[src/rtl/mult_unit_pkg.sv]
// rtl/mult_unit_pkg.sv - shared widths, decode keys and state encoding for the RV32M multiplier
package mult_unit_pkg;

  localparam int WORD_W   = 32;
  localparam int CNT_W    = 5;
  localparam int FUNCT3_W = 3;
  localparam int FUNCT7_W = 7;

  // R-type funct7 decode key used by the control unit
  typedef enum logic [FUNCT7_W-1:0] {
    MULT = 7'h01
  } funct7_r_t;

  // funct3 encodings of the multiply subset
  typedef enum logic [FUNCT3_W-1:0] {
    MUL    = 3'h0,
    MULH   = 3'h1,
    MULHSU = 3'h2,
    MULHU  = 3'h3
  } funct3_m_t;

  typedef enum logic [1:0] {
    MUL_IDLE,
    MUL_CALC,
    MUL_FIX,
    MUL_DONE
  } mult_state_t;

endpackage

[src/rtl/mult_if.sv]
// rtl/mult_if.sv - request/response bundle between the execute stage and the multiplier
//   master (execute stage): drives start, kill, funct3, a, b; observes busy, done, result
//   slave  (mult_unit)    : observes the request, drives busy, done, result
interface mult_if;
  import mult_unit_pkg::*;

  logic                start;
  logic                kill;
  logic [FUNCT3_W-1:0] funct3;
  logic [WORD_W-1:0]   a;
  logic [WORD_W-1:0]   b;
  logic                busy;
  logic                done;
  logic [WORD_W-1:0]   result;

  modport master (
    output start, kill, funct3, a, b,
    input  busy, done, result
  );

  modport slave (
    input  start, kill, funct3, a, b,
    output busy, done, result
  );

endinterface

[src/rtl/mult_unit.sv]
// rtl/mult_unit.sv - iterative radix-2 shift-add multiplier for MUL/MULH/MULHSU/MULHU
//   clk : system clock, rising edge
//   rst : asynchronous active-high reset
//   bus : mult_if.slave (start, kill, funct3, a, b in; busy, done, result out)
module mult_unit
  import mult_unit_pkg::*;
(
  input  logic   clk,
  input  logic   rst,
  mult_if.slave  bus
);

  localparam logic [CNT_W-1:0] LAST_ITER = CNT_W'(WORD_W - 1);

  mult_state_t           r_state;
  logic [FUNCT3_W-1:0]   r_funct3;
  logic                  r_neg;
  logic [WORD_W-1:0]     r_mcand;
  logic [WORD_W-1:0]     r_mplier;
  logic [2*WORD_W-1:0]   r_acc;
  logic [CNT_W-1:0]      r_cnt;
  logic                  r_busy;
  logic                  r_done;
  logic [WORD_W-1:0]     r_result;

  logic                  w_a_signed;
  logic                  w_b_signed;
  logic                  w_a_neg;
  logic                  w_b_neg;
  logic [WORD_W-1:0]     w_mag_a;
  logic [WORD_W-1:0]     w_mag_b;
  logic [WORD_W:0]       w_sum;
  logic [2*WORD_W-1:0]   w_prod;
  logic [WORD_W-1:0]     w_fix_result;
  logic                  w_can_accept;

  function automatic logic [2*WORD_W-1:0] neg2(input logic [2*WORD_W-1:0] x);
    return ~x + (2*WORD_W)'(1);
  endfunction

  // Operand signedness: MULHU treats both unsigned, MULHSU only rs1 signed
  assign w_a_signed = (bus.funct3 != FUNCT3_W'(MULHU));
  assign w_b_signed = (bus.funct3 == FUNCT3_W'(MUL)) || (bus.funct3 == FUNCT3_W'(MULH));
  assign w_a_neg    = w_a_signed & bus.a[WORD_W-1];
  assign w_b_neg    = w_b_signed & bus.b[WORD_W-1];
  // -2^31 negates to itself, which read as unsigned is the correct magnitude 2^31
  assign w_mag_a    = w_a_neg ? (~bus.a + WORD_W'(1)) : bus.a;
  assign w_mag_b    = w_b_neg ? (~bus.b + WORD_W'(1)) : bus.b;

  // Upper-half add keeps its carry so the right shift can pull it into bit 63
  assign w_sum = {1'b0, r_acc[2*WORD_W-1:WORD_W]} +
                 {1'b0, (r_mplier[0] ? r_mcand : '0)};

  assign w_prod = r_neg ? neg2(r_acc) : r_acc;

  always_comb begin
    w_fix_result = '0;
    if (r_funct3[FUNCT3_W-1]) begin
      w_fix_result = '0;
    end else if (r_funct3 == FUNCT3_W'(MUL)) begin
      w_fix_result = w_prod[WORD_W-1:0];
    end else begin
      w_fix_result = w_prod[2*WORD_W-1:WORD_W];
    end
  end

  assign w_can_accept = (r_state == MUL_IDLE) || (r_state == MUL_DONE);

  always_ff @(posedge clk or posedge rst) begin
    if (rst) begin
      r_state  <= MUL_IDLE;
      r_funct3 <= '0;
      r_neg    <= 1'b0;
      r_mcand  <= '0;
      r_mplier <= '0;
      r_acc    <= '0;
      r_cnt    <= '0;
      r_busy   <= 1'b0;
      r_done   <= 1'b0;
      r_result <= '0;
    end else if (bus.kill) begin
      // Flush wins over everything, including a same-edge start or a pending FIX
      r_state <= MUL_IDLE;
      r_busy  <= 1'b0;
      r_done  <= 1'b0;
    end else begin
      case (r_state)
        MUL_IDLE, MUL_DONE: begin
          r_done <= 1'b0;
          if (w_can_accept && bus.start) begin
            r_funct3 <= bus.funct3;
            r_neg    <= w_a_neg ^ w_b_neg;
            r_mcand  <= w_mag_a;
            r_mplier <= w_mag_b;
            r_acc    <= '0;
            r_cnt    <= '0;
            r_busy   <= 1'b1;
            r_state  <= MUL_CALC;
          end else begin
            r_busy  <= 1'b0;
            r_state <= MUL_IDLE;
          end
        end
        MUL_CALC: begin
          r_acc    <= {w_sum, r_acc[WORD_W-1:1]};
          r_mplier <= r_mplier >> 1;
          r_cnt    <= r_cnt + CNT_W'(1);
          if (r_cnt == LAST_ITER) begin
            r_state <= MUL_FIX;
          end
        end
        MUL_FIX: begin
          r_result <= w_fix_result;
          r_busy   <= 1'b0;
          r_done   <= 1'b1;
          r_state  <= MUL_DONE;
        end
        default: begin
          r_busy  <= 1'b0;
          r_done  <= 1'b0;
          r_state <= MUL_IDLE;
        end
      endcase
    end
  end

  assign bus.busy   = r_busy;
  assign bus.done   = r_done;
  assign bus.result = r_result;

endmodule

[src/flat_wrapper.sv]
// flat-port wrapper written by rule: the top's interface ports become plain ports
module mult_unit_flat import mult_unit_pkg::*;
  (clk, rst, bus_start, bus_kill, bus_funct3, bus_a, bus_b, bus_busy, bus_done, bus_result);
  mult_if bus_i ();
  input  logic clk;
  input  logic rst;
  input wire logic [$bits(bus_i.start)-1:0] bus_start;
  input wire logic [$bits(bus_i.kill)-1:0] bus_kill;
  input wire logic [$bits(bus_i.funct3)-1:0] bus_funct3;
  input wire logic [$bits(bus_i.a)-1:0] bus_a;
  input wire logic [$bits(bus_i.b)-1:0] bus_b;
  output wire logic [$bits(bus_i.busy)-1:0] bus_busy;
  output wire logic [$bits(bus_i.done)-1:0] bus_done;
  output wire logic [$bits(bus_i.result)-1:0] bus_result;
  assign bus_i.start = bus_start;
  assign bus_i.kill = bus_kill;
  assign bus_i.funct3 = bus_funct3;
  assign bus_i.a = bus_a;
  assign bus_i.b = bus_b;
  assign bus_busy = bus_i.busy;
  assign bus_done = bus_i.done;
  assign bus_result = bus_i.result;
  mult_unit u_core (.clk(clk), .rst(rst), .bus(bus_i));
endmodule
[config.mk]
export PLATFORM = asap7
export DESIGN_NAME = mult_unit_flat
export DESIGN_NICKNAME = d
export VERILOG_FILES = /design/src/rtl/mult_unit_pkg.sv /design/src/rtl/mult_if.sv /design/src/rtl/mult_unit.sv /design/src/flat_wrapper.sv
export SDC_FILE = /design/constraint.sdc
export NUM_CORES = 1
export LEC_CHECK = 0
export ABC_AREA = 1
export BUFFER_PORTS_ARGS = -buffer_cell BUFx2_ASAP7_75t_R
export CAP_MARGIN = 5
export CORE_MARGIN = 1
export CORE_UTILIZATION = 67
export CORNER = TC
export CTS_CLUSTER_DIAMETER = 15
export DETAILED_ROUTE_END_ITERATION = 8
export PLACE_DENSITY_LB_ADDON = 0.3
export SLEW_MARGIN = 20
export SYNTH_ARGS = -nofsm -noshare
export SYNTH_HDL_FRONTEND = slang
export SYNTH_SLANG_ARGS = --single-unit
[constraint.sdc]
# times in ps, capacitances in fF
create_clock -name clk -period 1300 [get_ports clk]
set_input_delay 260 -clock clk [delete_from_list [all_inputs] [get_ports clk]]
set_output_delay 260 -clock clk [all_outputs]
set_load 2 [all_outputs]
== Word-level counts from Yosys, hierarchy flattened ==
Index checks and enable logic that the tools add are counted.

* Flip-flop bits (word level): 173
* Output and inout port bits: 34
* Logic and storage cells: 63

* Equality and inequality tests: 8
* Reduce and logical (&&, ||, !) cells: 12
* Muxes and demuxes: 21
* Add/sub/neg operators: 5
* Bitwise gates (word level): 7

{| class="wikitable"
|+ Operators with widths
! kind !! number
|-
| two-way mux 32 bit || 6
|-
| two-way mux 64 bit || 2
|-
| case mux 64 bit (2 select lines) || 1
|-
| adder 32 x 1 -> 32 bit (second input constant) || 2
|-
| adder 64 x 1 -> 64 bit (second input constant) || 1
|-
| NOT 32 bit || 2
|-
| NOT 64 bit || 1
|-
| case mux 32 bit (2 select lines) || 1
|-
| adder 32 x 32 -> 33 bit || 1
|-
| case mux 5 bit (2 select lines) || 1
|-
| zero test 3 bit || 2
|-
| inequality test 3 x 2 -> 1 bit (second input constant) || 2
|-
| case mux 2 bit (3 select lines) || 1
|-
| AND reduction 3 bit || 2
|-
| adder 5 x 1 -> 5 bit (second input constant) || 1
|-
| == test 5 bit (second input constant) || 1
|-
| two-way mux 5 bit || 1
|-
| == test 2 bit (second input constant) || 2
|-
| two-way mux 1 bit || 4
|-
| two-way mux 2 bit || 2
|-
| case mux 1 bit (2 select lines) || 2
|-
| == test 3 x 1 -> 1 bit (second input constant) || 1
|-
| nonzero test 3 bit || 1
|-
| bitwise AND 1 bit || 2
|-
| 10 further kinds || 11
|}

== Longest topological paths before layout ==
Gate-level depths: netlist of run 1.

* Word-level depth: 6
* Mapped depth: 13

== Worst setup path after synthesis of run 1 ==
OpenSTA, ideal clock, no wires.

* Path kind: input -> register
* From: input bus_funct3[2]
* To: register u_core.r_mcand[14]
* Required time: 1280.8 ps
* Setup time: 19.2 ps
* Arrival time: 492.7 ps
* Cell stages on the path: 10
* Path buffers: 2
* Slack: 788.1 ps
* Cells stage by stage: INVx1 -> AND3x1 -> INVx1 -> AND2x2 -> INVx1 -> BUFx2 -> BUFx2 -> NOR2x1 -> XOR2x2 -> AO21x1

* Longest elaborated chain between the ends: 3

{| class="wikitable"
|+ RTL lines
! item !! line !! RTL
|-
| from (decl) || flat_wrapper.sv:9 || <nowiki>input wire logic [$bits(bus_i.funct3)-1:0] bus_funct3;</nowiki>
|-
| inequality test 3 x 2 -> 1 bit || mult_unit.sv:42 || <nowiki>assign w_a_signed = (bus.funct3 != FUNCT3_W'(MULHU));</nowiki>
|-
| bitwise AND 1 bit || mult_unit.sv:44 || <nowiki>assign w_a_neg = w_a_signed & bus.a[WORD_W-1];</nowiki>
|-
| two-way mux 32 bit || mult_unit.sv:47 || <nowiki>assign w_mag_a = w_a_neg ? (~bus.a + WORD_W'(1)) : bus.a;</nowiki>
|-
| to (signal assigned) || mult_unit.sv:93 || <nowiki>r_mcand <= w_mag_a;</nowiki>
|-
| to (decl) || mult_unit.sv:18 || <nowiki>logic [WORD_W-1:0] r_mcand;</nowiki>
|}

No other way between the ends.
A chain may end at the register's enable or synchronous reset.

== Final worst setup path of run 1 ==
* From: register u_core.r_state[1]
* To: register u_core.r_mplier[0]

* Longest elaborated chain between the ends: 5
* Elaborated cells on any way between the ends: 10
* Classes of those cells: eq/ne (3); mux (1); reduce/logical (6)

{| class="wikitable"
|+ RTL lines
! item !! line !! RTL
|-
| from (decl) || mult_unit.sv:15 || <nowiki>mult_state_t r_state;</nowiki>
|-
| from (signal assigned) || mult_unit.sv:71 || <nowiki>r_state <= MUL_IDLE;</nowiki>
|-
| from (signal assigned) || mult_unit.sv:83 || <nowiki>r_state <= MUL_IDLE;</nowiki>
|-
| from (signal assigned) || mult_unit.sv:98 || <nowiki>r_state <= MUL_CALC;</nowiki>
|-
| == test 2 bit / zero test 2 bit (equally long branches) || mult_unit.sv:67, mult_unit.sv:87 ||
|-
| logical OR 1 bit || mult_unit.sv:67 || <nowiki>assign w_can_accept = (r_state == MUL_IDLE) || (r_state == MUL_DONE);</nowiki>
|-
| logical AND 1 bit || mult_unit.sv:90 || <nowiki>if (w_can_accept && bus.start) begin</nowiki>
|-
| inequality test 2 x 1 -> 1 bit (no line) || -- ||
|-
| AND reduction 3 bit (no line) || -- ||
|-
| to (signal assigned) || mult_unit.sv:94 || <nowiki>r_mplier <= w_mag_b;</nowiki>
|-
| to (signal assigned) || mult_unit.sv:106 || <nowiki>r_mplier <= r_mplier >> 1;</nowiki>
|-
| to (decl) || mult_unit.sv:19 || <nowiki>logic [WORD_W-1:0] r_mplier;</nowiki>
|}

Parallel ways exist; a longest one is shown, timed or not.

==> summary.md, run 1 <==
• final weighted congestion in routability-driven placement: 0.623
• area of the die: 414 um^2
• Initial DRT Pass Iterations: 4
• complex-gate fraction of the synthesized area: 0.285
• Synth Instances: 1838
• final setup fails: 0
• worst endpoint data arrival time: 694 ps
• average via count per standard cell: 7.61
• element type at the critical path start: flip-flop
• synthesized-area fraction occupied by xor and xnor cells: 0.0491
• P_leak: 184 nW
• post-synth top area share: 0.291
• final clock skew: 7.21 ps
• hold violation total from the final report: 0
• global-route wire length before repair: 7600 um
• height of the die: 20.3 um
• net count reported at finish: 2133
• capturing element type of the critical path: flip-flop
• sequential share of the synthesized area: 0.291
• hold-fix buffer count after cts: 0
• period utilization: 0.473
• WP data required: 1380 ps
• depth of the CTS H-tree: 4
• instance area after placement: 239 um^2
• diode insertion count for antenna repair: 0
• setup repair after global routing missed its margin: no
• floorplan core area: 331 um^2
• post-synthesis area per instance: 0.123 um^2
• reg2reg setup slack: 686 ps
• power per cell area: 4940 nW/um^2
• Synth async-reset ratio: 1.00
• Vias: 16800
• Yosys reg bits: 173
• largest family of logic cells by synthesized area: simple AND/OR/NAND/NOR gates
• worst hold start: u_core.r_mplier[30]
• total wire length: 4800 um
• number of violations of the max-capacitance limit: 0
• wire length per cell after detailed routing: 2.17 um
• post-cts sizing count: 0
• arithmetic-cell share of the synthesized area counting full adders, half adders and majority gates: 0.000905
• Synth cell types: 40
• Hold/Removal Path Class: reg2reg
• die extent in x: 20.3 um
• Fin Setup TNS: 0 ps
• most area-consuming cells after synthesis: DFFASRHQNx1 (29%), OAI21x1 (9.4%), NAND2x1 (7.1%), AOI21x1 (6.9%), NOR2x1 (6.1%)
• Ports: 105
• number of global-route vias before repair: 15500
• overall overflow remaining after global route: 0
• CTS Buffer Depth: 2
• FF-to-FF End: u_core.r_mplier[0]
• worst-case hold path end point: u_core.r_mplier[30]
• Max Clock Freq: 1630 MHz
• count of clock tree sinks: 173
• Final Instance Count excl. Fillers: 2208
• max-slew violation count: 46
• initial standard-cell utilization of the core: 0.681
• top cells by count, synth: INVx1 (248), NAND2x1 (182), OAI21x1 (181), DFFASRHQNx1 (173), NOR2x1 (158)
• largest fanout on the critical path: 45
• most frequently used flop master after synthesis: DFFASRHQNx1
• clock transition at the register clock pins on the worst setup and hold paths after CTS: 20 ps
• worst slew margin relative to its limit: -0.126
• path depth of the worst reg2reg path: 10
• cell with the most instances after synthesis: INVx1
• largest net degree at the start of global routing: 114
• number of CTS-inserted buffers: 17
• Tmin final: 614 ps
• failing checks: max-slew violations
• number of warnings printed during yosys synthesis: 1
• TritonCTS clock tree: built
• start of the worst register-to-register path: u_core.r_state[1]
• final core utilization: 0.740
• count of filler cells inserted in the layout: 1708
• number of nets with antenna violations after routing: 0
• simple-gate portion of the synthesized area: 0.293
• residual DRC count: 0
• dpl cells: 2174
• count of input and output buffers: 104
• cell at the root of the clock tree: BUFx4
• row count: 67
• cell depth of the worst min-delay path: 1
• setup bufs post-CTS: 0
• share of post-route cells with drive strength above 1: 0.213
• Max IR drop VDD: 0.00164 V
• Iter 0 DRT Violations: 380
• Final HPWL DP: 3770 um
• outcome: finished with violations
• critical setup path kind: reg2reg
• final design instance area without fill: 245 um^2
• post-synthesis instance area: 226 um^2
• Slew @ Worst Pin: 360 ps
• dominant cell type by area after synthesis: DFFASRHQNx1
• Overall Global Routing Usage: 0.142
• clock latency on the worst-skew pair: 90 ps
• Area Overhead vs Synth: 8.65%
[cell families after synthesis]
family                   after synthesis
AO/OA/AOI/OAI                        573
XOR/XNOR                              69
adder cells (fa/ha/maj)                1
buffers and inverters                342
flip-flops                           173
other                                  1
AND/OR/NAND/NOR                      679
[through the flow]
stage          power [mW]  worst slack (ps)  hold WS, ps
6_report             1.21               686         56.3
5_1_grt              1.25               676         57.8
4_1_cts              1.20               712         56.1
3_5_place_dp         1.07               629         56.6
3_3_place_gp         1.05               630         56.4
2_1_floorplan       0.973               568         54.6
[worst max path at each step]
stage	start	end	slack (ps)	depth (start not counted)
global placement	bus_b[31]	u_core.r_mplier[26]	630	9
floorplan	rst	u_core.bus.busy	568	1
detailed placement	bus_b[31]	u_core.r_mplier[26]	629	9
finish	u_core.r_state[1]	u_core.r_mplier[0]	686	10
CTS	u_core.r_state[1]	u_core.r_mplier[0]	712	10
global route	u_core.r_state[1]	u_core.r_mplier[0]	676	10
[state kept, by name, indices dropped and copies added (netlist names)]
name / flops
u_core.r_cnt: 5
u_core.r_funct3: 3
u_core.r_neg: 1
u_core.r_mcand: 32
u_core.r_state: 2
u_core.r_mplier: 32
u_core.bus.done: 1
u_core.bus.busy: 1
u_core.r_acc: 64
u_core.bus.result: 32
[where the power goes]
group | switching, mW | internal, mW | total [mW]
Combinational | 0.473 | 0.319 | 0.792
Sequential | 0.0655 | 0.216 | 0.282
Clock | 0.0671 | 0.0695 | 0.137
Total | 0.606 | 0.604 | 1.21
[metal layers]
metal / wire length, um / track usage / up-vias
M7: 0 / 0 / -
M2: 1640 / 0.329 / 9199
M1: - / - / 6341
M3: 2500 / 0.303 / 1149
M4: 532 / 0.0280 / 112
M5: 135 / 0.0326 / 0
M6: 0 / 0 / 0
[layout make-up]
class | instances | area [um^2] | area share
clock inverter | 11 | 1.79 | 0.00732
timing repair buffer | 119 | 9.07 | 0.0370
tie | 173 | 7.57 | 0.0309
sequential | 173 | 65.6 | 0.268
tap | 134 | 3.91 | 0.0159
inverter | 255 | 11.3 | 0.0463
multi-input combinational | 1322 | 142 | 0.578
clock buffer | 21 | 4.05 | 0.0165
[critical path: stages (launching register included)]
cell,delay (ps)
DFFASRHQNx1,63
INVx1,21
NOR2x1,14
BUFx3,53
INVx1,25
BUFx3,52
AO21x2,89
INVx2,56
BUFx3,63
OA211x2,78
AO21x1,24
[cell usage in the layout, fill, tap and decap left out, types with 19 or more instances in the layout]
master / n
NAND3x1: 32
AND2x2: 86
NAND2x2: 26
NAND2x1: 182
DFFASRHQNx1: 173
AND3x1: 65
AO21x1: 118
XOR2x2: 56
NOR2x1: 158
BUFx2: 105
INVx1: 245
AO22x1: 35
OAI21x1: 181
OA21x2: 55
AOI21x1: 134
OAI22x1: 40
TIEHIx1: 173
OR3x1: 39
AND4x1: 30
BUFx10: 19
No activity file was read; power rests on OpenSTA's default activity.
==> inputs of run 2 (changes only) <==
--- a/config.mk
+++ b/config.mk
@@ -5,11 +5,11 @@
 export SDC_FILE = /design/constraint.sdc
 export NUM_CORES = 1
 export LEC_CHECK = 0
-export ABC_AREA = 1
+export ABC_AREA = 0
 export BUFFER_PORTS_ARGS = -buffer_cell BUFx2_ASAP7_75t_R
 export CAP_MARGIN = 5
 export CORE_MARGIN = 1
-export CORE_UTILIZATION = 67
+export CORE_UTILIZATION = 56
 export CORNER = TC
 export CTS_CLUSTER_DIAMETER = 15
 export DETAILED_ROUTE_END_ITERATION = 8
==> constraint.sdc (replaced) <==
# times in ps, capacitances in fF
create_clock -name clk -period 525 [get_ports clk]
set_input_delay 105 -clock clk [delete_from_list [all_inputs] [get_ports clk]]
set_output_delay 105 -clock clk [all_outputs]
set_load 2 [all_outputs]
==> summary.md, run 2 <==
• outcome: completed
• clock latency on the worst-skew pair: 90 ps, about the same
• dominant cell type by area after synthesis: DFFASRHQNx1
• Top Family by Delay on Critical Path: compound AO/OA/AOI/OAI gates
• die extent in x: 21.2 um, +4.3%
• initial standard-cell utilization of the core: 0.571, -0.110
• final clock skew: 7.43 ps, +0.218 ps
• final design instance area without fill: 226 um^2, -7.6%
• number of flip-flops in the largest register: 64, unchanged
• CTS Buffer Depth: 2, unchanged
• row count: 70, +4.5%
• period utilization: 0.916, +0.443
• worst endpoint data arrival time: 548 ps, -146 ps
• switching power share of the total: 0.432, -0.0686
• element type at the critical path start: flip-flop
• capturing element type of the critical path: flip-flop
• Yosys reg bits: 173, unchanged
• global-route wire length before repair: 7030 um, -7.5%
• dpl cells: 1825, -16%
• part of the total power dissipated in sequential elements: 0.267, +0.034
• Final Total Pwr: 2.25 mW, +86%
• area of the die: 450 um^2, +8.8%
• count of input and output buffers: 104, unchanged
• height of the die: 21.2 um, +4.3%
• largest net degree at the start of global routing: 83, -27%
• Initial DRT Pass Iterations: 4, unchanged
• cell with the most instances after synthesis: DFFASRHQNx1
• residual DRC count: 0, unchanged
• Overall Global Routing Usage: 0.119, -0.0229
• post-synthesis instance area: 207 um^2, -8.3%
• count of clock tree sinks: 173, unchanged
• total wire length: 4540 um, -5.5%
• net count reported at finish: 1778, -17%
• Area Overhead vs Synth: 9.43%
• stage delay of the slowest cell on the critical path: 75 ps, -13 ps
• worst slew margin relative to its limit: 0.327, +0.454
• number of warnings printed during yosys synthesis: 1, unchanged
• max-slew violation count: 0, -100%
• Vias: 15400, -8.2%
• final weighted congestion in routability-driven placement: 0.586, -5.9%
• path depth of the worst reg2reg path: 9, -1
• clock transition at the register clock pins on the worst setup and hold paths after CTS: 19 ps, about the same
• TritonCTS clock tree: built
• highest-delay cell along the critical path: DFFASRHQNx1
• Synth async-reset ratio: 1.00, unchanged
• final hold slack: 18.2 ps, -38.1 ps
• footprint of the multi-input gates: 128 um^2, -10%
• hold-fix buffer count after cts: 0, unchanged
• Max IR drop VDD: 0.00332 V, +100%
• buffers and inverters on the worst path: 2, -4
• wire length per cell after detailed routing: 2.44 um, +12%
• Setup WS pre-CTS: 15.0 ps, -614 ps
• Max Clock Freq: 2080 MHz, +28%
• Slew @ Worst Pin: 215 ps, -145 ps
• total net switching power: 972 uW, +60%
• Setup WS post-layout: 44.2 ps, -641 ps
• Final Instance Count excl. Fillers: 1859, -16%
• Synth cell types: 43, +7.5%
• post-synth top area share: 0.317, +0.0262
• count of filler cells inserted in the layout: 1941, +14%
• post-cts sizing count: 0, unchanged
• instance area after placement: 219 um^2, -8.2%
• P_leak: 170 nW, -7.1%
• Final HPWL DP: 3400 um, -9.6%
• average via count per standard cell: 8.29, +9.0%
• Hold/Removal Path Class: in2async
• WP data required: 593 ps, -787 ps
• flip-flop and latch area: 65.6 um^2, unchanged
• power per cell area: 9940 nW/um^2, +100%
• CP Cell Sequence: BUFx6f, INVx1, AO221x1, AO211x2, OA211x2, AO21x2, AO22x1, XOR2x2, AO32x1
• final setup fails: 0, unchanged
• floorplan core area: 362 um^2, +9.4%
• path length in cells of the critical path: 9, -1
• post-synthesis area per instance: 0.137 um^2, +11%
• setup bufs post-CTS: 0, unchanged
• share of post-route cells with drive strength above 1: 0.363, +0.150
• setup repair after global routing missed its margin: no
• most area-consuming cells after synthesis: DFFASRHQNx1 (32%), XNOR2x2 (7.6%), OA21x2 (5.1%), BUFx2 (4.7%), AO21x1 (4.6%)
• Cell Int Power: 1.28 mW, +110%
• most frequently used flop master after synthesis: DFFASRHQNx1
• sequential share of the synthesized area: 0.317, +0.0262
• Ports: 105, unchanged
• Iter 0 DRT Violations: 537, +41%
• number of violations of the max-capacitance limit: 0, unchanged
• critical setup path kind: reg2reg
• Clk network pwr share: 0.151, +0.038
• number of global-route vias before repair: 13500, -13%
• cell at the root of the clock tree: BUFx4
• register with the most flip-flops: u_core.r_acc
• part of the power in combinational logic: 0.583, -0.071
• final core utilization: 0.625, -0.115
• number of nets with antenna violations after routing: 0, unchanged
• diode insertion count for antenna repair: 0, unchanged
• largest fanout on the critical path: 72, +60%
• top cells by count, synth: DFFASRHQNx1 (173), BUFx2 (134), AO21x1 (110), OA21x2 (104), XNOR2x2 (98)
• depth of the CTS H-tree: 4, unchanged
• Synth Instances: 1514, -18%
• overall overflow remaining after global route: 0, unchanged
• hold violation total from the final report: 0, unchanged
• most frequent cells in the layout: DFFASRHQNx1 (173), TIEHIx1 (173), AO21x1 (109)
• Fin Setup TNS: 0 ps, unchanged
• Tmin final: 481 ps, -134 ps
• number of CTS-inserted buffers: 17, unchanged
run 2: cell count changes after synthesis, moves of 55 or more:
cell / before / now
INVx1: 248 / 86
AOI21x1: 134 / 30
NAND2x1: 182 / 80
OAI21x1: 181 / 35
BUFx2: 79 / 134
NOR2x1: 158 / 48
XNOR2x2: 12 / 98
run 2: per-layer routing:
metal | vias up | wire length, um | track usage | share of wire
M5 | 0 | 99 | 0.0253 | 0.022
M3 | 1050 | 2240 | 0.238 | 0.49
M1 | 5648 | - | - | -
M2 | 8636 | 1700 | 0.293 | 0.37
M6 | 0 | 0 | 0 | 0
M7 | - | 0 | 0 | 0
M4 | 85 | 501 | 0.0284 | 0.11
run 2: path summary, 6_finish.rpt:
check / from / end / slack, ps
setup reg to reg: u_core.r_mplier[0] / u_core.r_acc[47] / 44
setup / recovery: u_core.r_mplier[0] / u_core.r_acc[47] / 44
max in group asynchronous: rst / u_core.r_mplier[30] / 321
min in group clk: bus_funct3[1] / u_core.r_funct3[1] / 41
hold reg to reg: u_core.r_mplier[30] / u_core.r_mplier[30] / 56
hold / removal: rst / u_core.r_acc[30] / 18
run 2: cells by family (layout without fill, tap and decap cells):
logic type / after synthesis / count (layout) / synth area share
compound gates: 472 / 472 / 0.271
simple gates: 468 / 468 / 0.210
buf+inv: 223 / 256 / 0.0666
flops: 173 / 173 / 0.317
xor+xnor: 159 / 159 / 0.123
fa+ha+maj: 18 / 18 / 0.0118
other cells: 1 / 173 / 0.000211
run 2: area by class of cell:
type | instances | share of cell area
Sequential cell | 173 | 0.290
Multi-Input combinational cell | 1117 | 0.563
Clock buffer | 19 | 0.0167
Inverter | 86 | 0.0168
Clock inverter | 13 | 0.0113
Tap cell | 140 | 0.0180
Tie cell | 173 | 0.0334
Timing Repair Buffer | 138 | 0.0510
run 2: power by group through the flow:
stage	clock (mW)	combinational, mW	sequential [mW]
2_1_floorplan	0	1.27	0.503
3_3_place_gp	0	1.28	0.601
3_5_place_dp	0	1.29	0.604
4_1_cts	0.342	1.30	0.596
5_1_grt	0.353	1.36	0.607
6_report	0.339	1.31	0.600
run 2: worst register-to-register path: cells and delay by family, from the launching register on:
kind	cells	stage delay (ps)
AOI/OAI and AO/OA	6	211
xor gates and xnor gates	1	33
DFF	1	75
buffers and inverters	2	142
==> inputs of run 3 (changes only) <==
--- a/config.mk
+++ b/config.mk
@@ -9,7 +9,7 @@
 export BUFFER_PORTS_ARGS = -buffer_cell BUFx2_ASAP7_75t_R
 export CAP_MARGIN = 5
 export CORE_MARGIN = 1
-export CORE_UTILIZATION = 56
+export CORE_UTILIZATION = 62
 export CORNER = TC
 export CTS_CLUSTER_DIAMETER = 15
 export DETAILED_ROUTE_END_ITERATION = 8
==> constraint.sdc (replaced) <==
# times in ps, capacitances in fF
create_clock -name clk -period 520 [get_ports clk]
set_input_delay 104 -clock clk [delete_from_list [all_inputs] [get_ports clk]]
set_output_delay 104 -clock clk [all_outputs]
set_load 2 [all_outputs]
==> summary.md, run 3 (synthesis results as in run 2) <==
• Overall Global Routing Usage: 0.129, +0.00932
• Area Overhead vs Synth: 8.23%
• max-slew violation count: 0, unchanged
• initial standard-cell utilization of the core: 0.629, +0.0575
• count of input and output buffers: 104, unchanged
• final clock skew: 7.51 ps, +0.0791 ps
• highest-delay cell along the critical path: DFFASRHQNx1
• Initial DRT Pass Iterations: 6, +2
• residual DRC count: 0, unchanged
• share of post-route cells with drive strength above 1: 0.360, -0.00298
• wire length per cell after detailed routing: 2.40 um, -1.8%
• hold violation total from the final report: 0, unchanged
• power per cell area: 10100 nW/um^2, +1.2%
• post-cts sizing count: 0, unchanged
• switching power share of the total: 0.427, -0.00477
• count of clock tree sinks: 173, unchanged
• final weighted congestion in routability-driven placement: 0.627, +7.0%
• final hold slack: 40.9 ps, +22.7 ps
• number of nets with antenna violations after routing: 0, unchanged
• P_leak: 169 nW, -1.1%
• worst slew margin relative to its limit: 0.246, -0.0811
• part of the power in combinational logic: 0.581, -0.002
• average via count per standard cell: 8.42, +1.5%
• dpl cells: 1815, -0.55%
• Max IR drop VDD: 0.00354 V, +6.8%
• Ports: 105, unchanged
• overall overflow remaining after global route: 0, unchanged
• final core utilization: 0.680, +0.0553
• row count: 67, -4.3%
• cell depth of the worst min-delay path: 3
• number of violations of the max-capacitance limit: 0, unchanged
• FF-to-FF End: u_core.r_acc[53]
• clock latency on the worst-skew pair: 89 ps, -2 ps
• Iter 0 DRT Violations: 463, -14%
• clock transition at the register clock pins on the worst setup and hold paths after CTS: 19 ps, about the same
• Slew @ Worst Pin: 241 ps, +26.0 ps
• Top Family by Delay on Critical Path: buffers and inverters
• Tmin final: 476 ps, -5.08 ps
• stage delay of the slowest cell on the critical path: 81 ps, +6 ps
• largest net degree at the start of global routing: 79, -4.8%
• global-route wire length before repair: 6910 um, -1.7%
• path length in cells of the critical path: 10, +1
• final setup fails: 0, unchanged
• cell at the root of the clock tree: BUFx4
• hold-fix buffer count after cts: 0, unchanged
• Clk network pwr share: 0.142, -0.009
• Vias: 15500, +0.74%
• diode insertion count for antenna repair: 0, unchanged
• reg2reg setup slack: 44 ps, about the same
• worst endpoint data arrival time: 535 ps, -14 ps
• instance area after placement: 219 um^2, -0.11%
• path depth of the worst reg2reg path: 10, +1
• critical setup path kind: reg2reg
• CTS Buffer Depth: 2, unchanged
• total net switching power: 963 uW, -0.99%
• Max Clock Freq: 2100 MHz, +1.1%
• CP Cell Sequence: BUFx10, INVx1, BUFx3, OA21x2, OA31x2, OR4x1, OA221x2, OA21x2, XOR2x2, OAI22x1
• depth of the CTS H-tree: 4, unchanged
• period utilization: 0.915, -0.000957
• outcome: completed
• final design instance area without fill: 224 um^2, -1.1%
• Cell Int Power: 1.29 mW, +0.96%
• largest fanout on the critical path: 71, -1.4%
• number of flip-flops in the largest register: 64, unchanged
• element type at the critical path start: flip-flop
• Final HPWL DP: 3330 um, -2.2%
• number of global-route vias before repair: 13600, +0.99%
• Hold/Removal Path Class: in2reg
• area of the die: 411 um^2, -8.8%
• die extent in x: 20.3 um, -4.5%
• floorplan core area: 329 um^2, -9.1%
• endpoint of the most critical setup path: u_core.r_acc[53]
• cell repeated most along the worst path: OA21x2
• net count reported at finish: 1772, -0.34%
• start of the worst register-to-register path: u_core.r_mplier[0]
• WP data required: 579 ps, -14 ps
• part of the total power dissipated in sequential elements: 0.277, +0.010
• height of the die: 20.3 um, -4.5%
• startpoint of the worst setup timing path: u_core.r_mplier[0]
• register with the most flip-flops: u_core.r_acc
• capturing element type of the critical path: flip-flop
• buffers and inverters on the worst path: 3, +1
• total wire length: 4420 um, -2.6%
• setup bufs post-CTS: 0, unchanged
• Final Instance Count excl. Fillers: 1845, -0.75%
• number of CTS-inserted buffers: 17, unchanged
• TritonCTS clock tree: built
• setup repair after global routing missed its margin: no
• most frequent cells in the layout: DFFASRHQNx1 (173), TIEHIx1 (173), AO21x1 (109)
-- run 3: worst register-to-register path, stage delays in order, from the launching register on --
cell and delay (ps):
DFFASRHQNx1 81, BUFx10 48, INVx1 58, BUFx3 46
OA21x2 37, OA31x2 30, OR4x1 41, OA221x2 35
OA21x2 26, XOR2x2 31, OAI22x1 14
-- run 3: per-layer routing --
layer,up-vias,GRT usage,routed length (um)
M7,-,0,0
M6,0,0,0
M5,0,0.0306,135
M4,121,0.0287,527
M3,1177,0.257,2150
M2,8599,0.313,1600
M1,5636,-,-
-- run 3: final cells by class --
type | instances | area [um^2]
fill | 1754 | 105
inverter | 86 | 3.81
timing repair buffer | 132 | 10.7
clock buffer | 21 | 4.10
sequential | 173 | 65.6
tie | 173 | 7.57
tap | 134 | 3.91
multi-input combinational | 1117 | 128
clock inverter | 9 | 0.744
-- run 3: power groups by stage --
| stage | Sequential (mW) | Clock [mW] | Combinational, mW |
|---|---|---|---|
| after floorplan | 0.508 | 0 | 1.28 |
| after global placement | 0.624 | 0 | 1.28 |
| after detailed placement | 0.626 | 0 | 1.29 |
| after CTS | 0.619 | 0.321 | 1.29 |
| after global routing | 0.631 | 0.332 | 1.35 |
| final | 0.625 | 0.320 | 1.31 |
-- run 3: worst min path at each step --
stage	start	endpoint	slack (ps)
2_1_floorplan	u_core.r_mplier[27]	u_core.r_mplier[27]	54
3_3_place_gp	u_core.r_cnt[3]	u_core.r_cnt[3]	56
3_5_place_dp	u_core.bus.result[20]	u_core.bus.result[20]	57
4_1_cts	bus_a[12]	u_core.r_mcand[12]	40
5_1_grt	bus_funct3[1]	u_core.r_funct3[1]	37
6_report	bus_a[12]	u_core.r_mcand[12]	41
-- run 3: per-stage QoR --
step | setup WS, ps | power, mW | TNS (ps)
5_1_grt | 34.6 | 2.31 | 0
3_5_place_dp | 25.0 | 1.92 | 0
2_1_floorplan | -1.92 | 1.79 | -1.92
3_3_place_gp | 27.5 | 1.90 | 0
4_1_cts | 46.7 | 2.23 | 0
6_report | 44.3 | 2.25 | 0
